[src/rtl/pipeline_ctrl.sv]
// pipeline_ctrl: stall/flush sequencer driving latch enables, bubbles and PC enable
// for the 5-stage pipeline, with saturating stall and branch-flush counters.
module pipeline_ctrl #(
  parameter int LU_BUBBLES = 1,
  parameter int CNT_W = 16
) (
  input  logic             CLK,
  input  logic             nRST,
  input  logic             ihit,
  input  logic             dhit,
  input  logic             mem_req_3,
  input  logic             dREN_out_2,
  input  logic [4:0]       rt_out_2,
  input  logic [4:0]       rs_in_2,
  input  logic [4:0]       rt_in_2,
  input  logic             uses_rt_in_2,
  input  logic             pc_src_3,
  input  logic             halt_out_4,
  output logic             pc_en,
  output logic             ifid_en,
  output logic             idex_en,
  output logic             exmem_en,
  output logic             memwb_en,
  output logic             ifid_flush,
  output logic             idex_flush,
  output logic             exmem_flush,
  output logic             halt,
  output logic [CNT_W-1:0] stall_cnt,
  output logic [CNT_W-1:0] flush_cnt
);
  localparam int LW = (LU_BUBBLES > 1) ? $clog2(LU_BUBBLES) : 1;
  localparam logic [1:0] RUN = 2'd0, DWAIT = 2'd1, LUSTALL = 2'd2, HALT = 2'd3;
  logic [1:0] state, nextState;
  logic [LW-1:0] luCnt, nextLu;
  logic [7:0] ctl;
  logic brTaken, loadUse, luPend;
  assign loadUse = dREN_out_2 && rt_out_2 != 5'd0 &&
                   (rt_out_2 == rs_in_2 || (uses_rt_in_2 && rt_out_2 == rt_in_2));
  // a miss during LUSTALL parks the remaining bubble count in luCnt across DWAIT
  assign luPend = state == LUSTALL || (state == DWAIT && luCnt != '0);
  always_comb begin
    ctl = '0;
    nextState = state;
    nextLu = luCnt;
    brTaken = 1'b0;
    if (state == HALT) nextState = HALT;
    else if (state != DWAIT && halt_out_4) nextState = HALT;
    else if (state == DWAIT ? !dhit : (mem_req_3 && !dhit)) nextState = DWAIT;
    else if (pc_src_3) begin
      ctl = 8'b11111_111;
      brTaken = 1'b1;
      nextState = RUN;
      nextLu = '0;
    end else if (luPend || loadUse) begin
      ctl = 8'b00111_010;
      if (luPend) begin
        nextLu = luCnt - LW'(1);
        nextState = (luCnt == LW'(1)) ? RUN : LUSTALL;
      end else if (LU_BUBBLES > 1) begin
        nextLu = LW'(LU_BUBBLES - 1);
        nextState = LUSTALL;
      end else nextState = RUN;
    end else begin
      ctl = ihit ? 8'b11111_000 : 8'b01111_100;
      nextState = RUN;
    end
  end
  assign {pc_en, ifid_en, idex_en, exmem_en, memwb_en, ifid_flush, idex_flush, exmem_flush} =
    nRST ? ctl : 8'b0;
  assign halt = state == HALT;
  always_ff @(posedge CLK) begin
    if (!nRST) begin
      state <= RUN;
      luCnt <= '0;
      stall_cnt <= '0;
      flush_cnt <= '0;
    end else begin
      state <= nextState;
      luCnt <= nextLu;
      if (state != HALT && !ctl[7] && !(&stall_cnt)) stall_cnt <= stall_cnt + CNT_W'(1);
      if (brTaken && !(&flush_cnt)) flush_cnt <= flush_cnt + CNT_W'(1);
    end
  end
endmodule

[config.mk]
export PLATFORM = ihp-sg13g2
export DESIGN_NAME = pipeline_ctrl
export DESIGN_NICKNAME = d
export VERILOG_FILES = /design/src/rtl/pipeline_ctrl.sv
export SDC_FILE = /design/constraint.sdc
export NUM_CORES = 1
export LEC_CHECK = 0
export ABC_AREA = 0
export BUFFER_PORTS_ARGS = -buffer_cell sg13g2_buf_2
export CAP_MARGIN = 20
export CORE_MARGIN = 24
export CORE_UTILIZATION = 45
export DETAILED_ROUTE_END_ITERATION = 8
export PLACE_DENSITY_LB_ADDON = 0.12
export SYNTH_ARGS = -nofsm -noshare
export SYNTH_HDL_FRONTEND = slang
export SYNTH_SLANG_ARGS = --single-unit
[constraint.sdc]
create_clock -name CLK -period 1.5 [get_ports CLK]
set_input_delay 0.225 -clock CLK [delete_from_list [all_inputs] [get_ports CLK]]
set_output_delay 0.225 -clock CLK [all_outputs]
set_load 0.05 [all_outputs]
==> metrics.txt, run 1 <==
# TYPE chip_impl_metric gauge
chip_impl_metric{name="critical_path_depth",unit=""} 8
chip_impl_metric{name="netlist-cell-type-count",unit=""} 31
chip_impl_metric{name="place.detailed.hpwl",unit="µm"} 7230
chip_impl_metric{name="whs_path_depth",unit=""} 3
chip_impl_metric{name="first_iter_violations",unit=""} 130
chip_impl_metric{name="critPathBufInv",unit=""} 3
chip_impl_metric{name="finalCritPeriodShare",unit=""} 0.950
chip_impl_metric{name="maxCapViolCount",unit=""} 0
chip_impl_metric{name="post_route_cells_drive_above_1_share",unit=""} 0.226
chip_impl_metric{name="placementRows",unit=""} 24
chip_impl_info{name="path_cells",value="buf_2 > xor2_1 > nor4_2 > a22oi_1 > o21ai_1 > a21o_2 > inv_1 > buf_2"} 1
chip_impl_metric{name="dieHeight",unit="µm"} 143
chip_impl_metric{name="port-buffer-count",unit=""} 64
chip_impl_metric{name="post_synth_instance_area",unit="µm²"} 4020
chip_impl_metric{name="cts.htree.levels",unit=""} 3
chip_impl_metric{name="measured_slew_at_the_worst_slew_check_pin",unit="ns"} 0.349
chip_impl_metric{name="ff2ff_path_depth",unit=""} 7
chip_impl_metric{name="nNetsFinal",unit=""} 423
chip_impl_metric{name="drt_pre_antenna_iters",unit=""} 4
chip_impl_metric{name="antenna_left",unit=""} 0
chip_impl_metric{name="inst_count_dp",unit=""} 376
chip_impl_metric{name="vias",unit=""} 2130
chip_impl_metric{name="worst-endpoint-required",unit="ns"} 1.27
chip_impl_metric{name="clk_pin_slew",unit="ns"} 0.04
chip_impl_info{name="most_used_standard_cell_by_instance_count_after_synthesis",value="dfrbpq_1"} 1
chip_impl_info{name="worst_hold_path.endpoint",value="state[1]$_SDFF_PN0_"} 1
chip_impl_metric{name="post-synth-top-area-fraction",unit=""} 0.427
chip_impl_info{name="outcome",value="finished clean"} 1
chip_impl_metric{name="power_density",unit="nW/µm²"} 376
chip_impl_metric{name="tns",unit="ns"} 0
chip_impl_metric{name="worst_path_arrival",unit="ns"} 1.20
chip_impl_metric{name="fin_skew",unit="ns"} 0.00452
chip_impl_metric{name="timing_hold_violations_final",unit=""} 0
chip_impl_info{name="critPathLaunchType",value="input port"} 1
chip_impl_metric{name="insertedDiodeCount",unit=""} 0
chip_impl_metric{name="grt_pass1_wl",unit="µm"} 13900
chip_impl_metric{name="setup-violations-final",unit=""} 0
chip_impl_metric{name="track_usage",unit=""} 0.0622
chip_impl_info{name="timing.rr.start",value="stall_cnt[1]$_SDFFE_PN0P_"} 1
chip_impl_metric{name="final_area",unit="µm²"} 5310
chip_impl_metric{name="placed_area",unit="µm²"} 4960
chip_impl_info{name="cpMostUsedCell",value="buf_2"} 1
chip_impl_info{name="reg2reg_to",value="stall_cnt[12]$_SDFFE_PN0P_"} 1
chip_impl_info{name="min_path_type",value="in -> reg"} 1
chip_impl_metric{name="seq_area_frac_synth",unit=""} 0.427
chip_impl_metric{name="drcViolationCount",unit=""} 0
chip_impl_metric{name="post-route-util",unit=""} 0.623
chip_impl_info{name="root_buffer",value="buf_4"} 1
chip_impl_metric{name="routedWlPerCell",unit="µm"} 22.5
chip_impl_info{name="cp-end-kind",value="output pin"} 1
chip_impl_metric{name="dieArea",unit="µm²"} 20300
chip_impl_metric{name="critPathMaxStageDelay",unit="ns"} 0.16
chip_impl_metric{name="finalWeightedCongestion",unit=""} 0.486
chip_impl_info{name="cp_top_family",value="compound AO/OA/AOI/OAI gates"} 1
chip_impl_metric{name="post_layout_nonfiller_instances",unit=""} 402
chip_impl_metric{name="core_area",unit="µm²"} 8530
chip_impl_metric{name="first_global_vias",unit=""} 2163
chip_impl_metric{name="route.final.wire_length",unit="µm"} 9050
chip_impl_info{name="synth_top_flop_cell",value="dfrbpq_1"} 1
chip_impl_metric{name="period_minus_slack",unit="ns"} 1.42
chip_impl_metric{name="r2r_slack",unit="ns"} 0.11
chip_impl_metric{name="synth.avg_cell_area",unit="µm²"} 15.3
chip_impl_metric{name="area_growth",unit="%"} 32.2
chip_impl_info{name="synth_top_cells_by_count",value="dfrbpq_1 (35), nor2_1 (33), a21oi_1 (18), inv_1 (17), xor2_1 (17)"} 1
chip_impl_metric{name="floorplan.die.width",unit="µm"} 143
chip_impl_metric{name="grt_start_max_net_pins",unit=""} 9
chip_impl_metric{name="yosysWarnings",unit=""} 1
chip_impl_metric{name="cellLeakagePower",unit="nW"} 220
chip_impl_metric{name="peakVddDrop",unit="mV"} 2.79
chip_impl_metric{name="synthesis.instances",unit=""} 263
chip_impl_metric{name="ys_ff_latch",unit=""} 35
chip_impl_info{name="synthTopCellsByArea",value="dfrbpq_1 (43%), xor2_1 (6.1%), nor2_1 (6.0%), mux2_1 (4.5%), a21oi_1 (4.1%)"} 1
chip_impl_metric{name="worstPathMaxFanout",unit=""} 4
chip_impl_metric{name="cts_made_buffers",unit=""} 9
chip_impl_metric{name="fmax",unit="MHz"} 702
chip_impl_metric{name="boundaryPins",unit=""} 65
chip_impl_info{name="worst_path_max_delay_cell",value="a21o_2"} 1
chip_impl_info{name="post-synth-top-area-cell",value="dfrbpq_1"} 1
chip_impl_metric{name="route.detailed.vias_per_inst",unit=""} 5.30
chip_impl_info{name="cts_tree",value="built"} 1
chip_impl_info{name="grt_setup_unrepaired",value="yes"} 1
chip_impl_metric{name="grt_overflow",unit=""} 0
chip_impl_metric{name="grt_antenna_before_repair",unit=""} 0
chip_impl_metric{name="floorplan.initialDensity",unit=""} 0.471
chip_impl_metric{name="insertion_delay_to_the_later_sink_of_the_worst_skew_pair",unit="ns"} 0.22
chip_impl_info{name="holdCritStartpoint",value="halt_out_4"} 1
chip_impl_metric{name="taps",unit=""} 0
chip_impl_metric{name="number_of_max_fanout_violations_in_the_final_report",unit=""} 0
chip_impl_metric{name="clockBufferDepth",unit=""} 2
chip_impl_info{name="worst-setup-path-type",value="in -> out"} 1
chip_impl_metric{name="cts.sink_count",unit=""} 35
chip_impl_metric{name="timing_max_transition_violations_final",unit=""} 0
chip_impl_metric{name="worst_slew_margin_rel",unit=""} 0.861
-- final cells by class --
class,instances,area [µm²]
sequential,35,1720
multi-input combinational,201,2180
clock inverter,5,27.2
clock buffer,9,131
fill,489,3220
inverter,17,92.5
tie,35,254
timing repair buffer,100,909
-- registers in the layout (all words and copies together) (netlist names) --
name	flops
stall_cnt	16
luCnt	1
flush_cnt	16
state	2
-- routing by layer --
metal	track usage	wire length [µm]
Metal5	0	0
Metal3	0.0955	3780
Metal4	0	183
Metal2	0.161	5090
-- stage by stage --
step | power (W) | hold WS (ns) | setup WS (ns)
after floorplan | 0.00145 | 0.304 | 0.00199
after global placement | 0.00153 | 0.325 | 0.0273
after detailed placement | 0.00153 | 0.329 | 0.00504
after CTS | 0.00199 | 0.177 | 0.00886
after global routing | 0.00208 | 0.170 | -0.0310
final | 0.00200 | 0.185 | 0.0756
-- placed cells by master, fill, tap and decap left out, drive strengths merged, types with 5 or more instances in the layout --
cell type	synthesis	final
nor3	11	11
nand3	14	14
tiehi	1	35
mux2	10	10
dfrbpq	35	35
or4	6	6
and2	12	12
nand2	14	14
nor2	33	33
a21oi	18	18
and4	5	5
o21ai	10	10
nand4	12	12
buf	9	109
inv	17	22
xnor2	7	7
xor2	17	17
-- cells by family after synthesis --
family          share of synthesized area
flops                               0.427
xor+xnor                           0.0867
buf+inv                            0.0393
mux                                0.0451
other cells                       0.00181
compound gates                     0.0948
simple gates                        0.306
-- worst reg2reg max path: stages, from the launching register on --
cell	delay [ns]
dfrbpq_2	0.22
nand4_1	0.19
nor3_2	0.21
buf_1	0.13
nand4_1	0.11
buf_1	0.13
a21oi_1	0.11
mux2_1	0.17
-- worst max path at each step --
stage                               from                          to
3_3_place_gp                 rt_out_2[0]                       pc_en
4_1_cts              state[0]$_SDFF_PN0_                  ifid_flush
5_1_grt              state[0]$_SDFF_PN0_                    exmem_en
3_5_place_dp                 rt_out_2[0]                  ifid_flush
2_1_floorplan  stall_cnt[3]$_SDFFE_PN0P_  stall_cnt[10]$_SDFFE_PN0P_
6_report                     rt_out_2[0]                     ifid_en
-- where the power goes --
group | internal [W] | total, W | switching [W]
sequential | 0.00128 | 0.00130 | 0.0000158
clock | 0.000230 | 0.000463 | 0.000233
combinational | 0.0000931 | 0.000236 | 0.000143
total | 0.00161 | 0.00200 | 0.000392
-- what timing repair did --
item	CTS	global route
hold buffers	0	0
setup buffers	2	10
gates resized for setup	0	18
pin swaps	1	9
endpoints found under the setup margin	2	23
No activity file was read; power rests on OpenSTA's default activity.
==> inputs of run 2 (changes only) <==
- clock period: 1.5 -> 1.35 ns (I/O delays scaled with it)
==> run 2 against run 1 <==
Against the previous run:
- the flow now finishes with violations (negative setup slack)
- die area is the same
- clock power grew 12%
- cell count grew 8.0%
- sequential share of layout area shrank 2.4 points
==> metrics.txt, run 2 (synthesized netlist as in run 1, its figures left out) <==
# TYPE chip_impl_metric gauge
chip_impl_metric{name="comb_power_share",unit=""} 0.144
chip_impl_metric{name="post_cts_hold_buffer_count",unit=""} 0
chip_impl_info{name="cp_top_family",value="compound AO/OA/AOI/OAI gates"} 1
chip_impl_metric{name="part_of_the_total_power_dissipated_in_the_clock_network",unit=""} 0.227
chip_impl_metric{name="number_of_max_fanout_violations_in_the_final_report",unit=""} 0
chip_impl_metric{name="timing_max_transition_violations_final",unit=""} 0
chip_impl_metric{name="placed_area",unit="µm²"} 5130
chip_impl_metric{name="critPathMaxStageDelay",unit="ns"} 0.21
chip_impl_metric{name="taps",unit=""} 0
chip_impl_metric{name="clk_pin_slew",unit="ns"} 0.04
chip_impl_metric{name="ff2ff_path_depth",unit=""} 9
chip_impl_metric{name="critPathBufInv",unit=""} 2
chip_impl_info{name="most-common-layout-cells",value="buf_2 (64), buf_1 (54), tiehi (35), nor2_1 (30), dfrbpq_1 (22)"} 1
chip_impl_metric{name="cts.sink_count",unit=""} 35
chip_impl_info{name="worst_path_max_delay_cell",value="dfrbpq_2"} 1
chip_impl_metric{name="worst_slew_margin_rel",unit=""} 0.906
chip_impl_metric{name="floorplan.initialDensity",unit=""} 0.471
chip_impl_metric{name="insertion_delay_to_the_later_sink_of_the_worst_skew_pair",unit="ns"} 0.22
chip_impl_metric{name="r2r_slack",unit="ns"} -0.02
chip_impl_metric{name="placementRows",unit=""} 24
chip_impl_info{name="top_regs",value="flush_cnt x16, stall_cnt x16, state x2"} 1
chip_impl_metric{name="antenna_left",unit=""} 0
chip_impl_metric{name="place.detailed.hpwl",unit="µm"} 7320
chip_impl_info{name="grt_setup_unrepaired",value="yes"} 1
chip_impl_metric{name="drcViolationCount",unit=""} 0
chip_impl_info{name="worst-setup-path-type",value="reg -> out"} 1
chip_impl_metric{name="insertedDiodeCount",unit=""} 0
chip_impl_metric{name="port-buffer-count",unit=""} 64
chip_impl_metric{name="finalCritPeriodShare",unit=""} 1.06
chip_impl_metric{name="inst_count_dp",unit=""} 395
chip_impl_metric{name="cts_made_buffers",unit=""} 9
chip_impl_metric{name="timing_hold_violations_final",unit=""} 0
chip_impl_metric{name="netSwitchingFraction",unit=""} 0.194
chip_impl_metric{name="routedWlPerCell",unit="µm"} 22.3
chip_impl_info{name="violated_checks",value="negative setup slack"} 1
chip_impl_metric{name="period_minus_slack",unit="ns"} 1.43
chip_impl_metric{name="area_growth",unit="%"} 44.2
chip_impl_metric{name="grt_antenna_before_repair",unit=""} 0
chip_impl_metric{name="route.detailed.vias_per_inst",unit=""} 5.31
chip_impl_metric{name="fmax",unit="MHz"} 697
chip_impl_metric{name="core_area",unit="µm²"} 8530
chip_impl_metric{name="boundaryPins",unit=""} 65
chip_impl_info{name="cts_tree",value="built"} 1
chip_impl_info{name="crit_path_end",value="pc_en"} 1
chip_impl_metric{name="first_iter_violations",unit=""} 160
chip_impl_metric{name="route.final.wire_length",unit="µm"} 9680
chip_impl_metric{name="final_area",unit="µm²"} 5800
chip_impl_metric{name="power_density",unit="nW/µm²"} 394
chip_impl_metric{name="floorplan.die.width",unit="µm"} 143
chip_impl_info{name="timing.rr.start",value="state[0]$_SDFF_PN0_"} 1
chip_impl_metric{name="drt_pre_antenna_iters",unit=""} 4
chip_impl_info{name="layout_commonest_cell",value="buf_2"} 1
chip_impl_metric{name="intPower",unit="W"} 0.00184
chip_impl_info{name="outcome",value="finished with violations"} 1
chip_impl_metric{name="n_fill_cell",unit=""} 456
chip_impl_metric{name="dieHeight",unit="µm"} 143
chip_impl_info{name="cp-end-kind",value="output pin"} 1
chip_impl_metric{name="measured_slew_at_the_worst_slew_check_pin",unit="ns"} 0.236
chip_impl_metric{name="critical_path_depth",unit=""} 7
chip_impl_metric{name="post_layout_nonfiller_instances",unit=""} 434
chip_impl_metric{name="grt_start_max_net_pins",unit=""} 9
chip_impl_metric{name="worst_path_arrival",unit="ns"} 1.23
chip_impl_metric{name="seq_power_share",unit=""} 0.630
chip_impl_info{name="critPathLaunchType",value="flop"} 1
chip_impl_info{name="critPathLaunch",value="state[0]$_SDFF_PN0_"} 1
chip_impl_metric{name="worst-endpoint-required",unit="ns"} 1.15
chip_impl_metric{name="fin_skew",unit="ns"} 0.00494
chip_impl_metric{name="first_global_vias",unit=""} 2263
chip_impl_info{name="min_path_type",value="in -> reg"} 1
chip_impl_metric{name="fin_ws",unit="ns"} -0.0837
chip_impl_metric{name="setup-violations-final",unit=""} 13
chip_impl_metric{name="nNetsFinal",unit=""} 453
chip_impl_metric{name="post_route_cells_drive_above_1_share",unit=""} 0.304
chip_impl_metric{name="cts.htree.levels",unit=""} 3
chip_impl_metric{name="dieArea",unit="µm²"} 20300
chip_impl_metric{name="grt_pass1_wl",unit="µm"} 14500
chip_impl_metric{name="cellLeakagePower",unit="nW"} 200
chip_impl_metric{name="maxCapViolCount",unit=""} 0
chip_impl_metric{name="worstPathMaxFanout",unit=""} 6
chip_impl_metric{name="grt_overflow",unit=""} 0
chip_impl_info{name="root_buffer",value="buf_4"} 1
chip_impl_metric{name="track_usage",unit=""} 0.0649
chip_impl_metric{name="finalWeightedCongestion",unit=""} 0.490
chip_impl_info{name="path_cells",value="or2_1 > o21ai_1 > buf_4 > nand2_2 > a21o_1 > a21oi_2 > buf_8"} 1
chip_impl_metric{name="vias",unit=""} 2306
chip_impl_metric{name="clockBufferDepth",unit=""} 2
chip_impl_metric{name="switching_power",unit="W"} 0.000443
chip_impl_info{name="reg2reg_to",value="stall_cnt[12]$_SDFFE_PN0P_"} 1
chip_impl_metric{name="peakVddDrop",unit="mV"} 6.32
-- run 2: changes by cell type in the layout (fill, tap and decap cells not counted), sizes merged --
cell,previous run,this run
buf,109,141
-- run 2: per-stage QoR --
stage / setup TNS, ns / setup WS, ns / power [W] / utilization / hold WS [ns]
finish: -0.446 / -0.0837 / 0.00228 / 0.679 / 0.171
global route: -2.19 / -0.160 / 0.00238 / 0.679 / 0.154
CTS: -0.365 / -0.0669 / 0.00227 / 0.651 / 0.164
detailed placement: -0.838 / -0.0868 / 0.00171 / 0.601 / 0.327
global placement: -0.424 / -0.0530 / 0.00171 / 0.601 / 0.331
floorplan: -0.186 / -0.0621 / 0.00161 / - / 0.304
-- run 2: power by group through the flow --
stage               combinational (W)  clock (W)  sequential, W
floorplan                    0.000135          0        0.00148
global placement             0.000254          0        0.00145
detailed placement           0.000259          0        0.00145
CTS                          0.000302   0.000532        0.00144
global route                 0.000355   0.000586        0.00144
finish                       0.000328   0.000518        0.00144
-- run 2: worst min-delay path by stage --
stage	start	endpoint	slack, ns	cells after the start
after floorplan	luCnt$_SDFFE_PN0P_	luCnt$_SDFFE_PN0P_	0.30	2
after global placement	stall_cnt[15]$_SDFFE_PN0P_	stall_cnt[15]$_SDFFE_PN0P_	0.33	2
after detailed placement	luCnt$_SDFFE_PN0P_	luCnt$_SDFFE_PN0P_	0.33	2
after CTS	halt_out_4	state[1]$_SDFF_PN0_	0.16	3
after global routing	halt_out_4	state[1]$_SDFF_PN0_	0.15	3
final	halt_out_4	state[1]$_SDFF_PN0_	0.17	3
-- run 2: per-layer routing --
metal	wire, µm	GRT usage	vias to the layer above
Metal1	-	-	1250
Metal2	5610	0.177	1009
Metal3	3760	0.0927	47
Metal4	306	0	0
Metal5	0	0	-
-- run 2: layout make-up --
cell class,count,area (µm²),area share
multi-input combinational,201,2270,0.392
sequential,35,1740,0.300
timing repair buffer,130,1260,0.218
tie,35,254,0.0438
clock buffer,11,145,0.0250
inverter,17,98.0,0.0169
clock inverter,5,27.2,0.00469
-- run 2: worst reg2reg max path, delay by kind of cell, from the launching register on --
| kind | cells | stage delay (ns) |
|---|---|---|
| multiplexers | 1 | 0.16 |
| flip-flops | 1 | 0.21 |
| AND/OR/NAND/NOR | 3 | 0.36 |
| buffers and inverters | 3 | 0.33 |
| AO/OA/AOI/OAI | 2 | 0.19 |
-- run 2: repair_timing --
item | in CTS | in global routing
pin swaps | 7 | 22
setup buffers | 10 | 16
resized for setup | 32 | 23
gates cloned | 0 | 0
setup endpoints to repair | 14 | 34
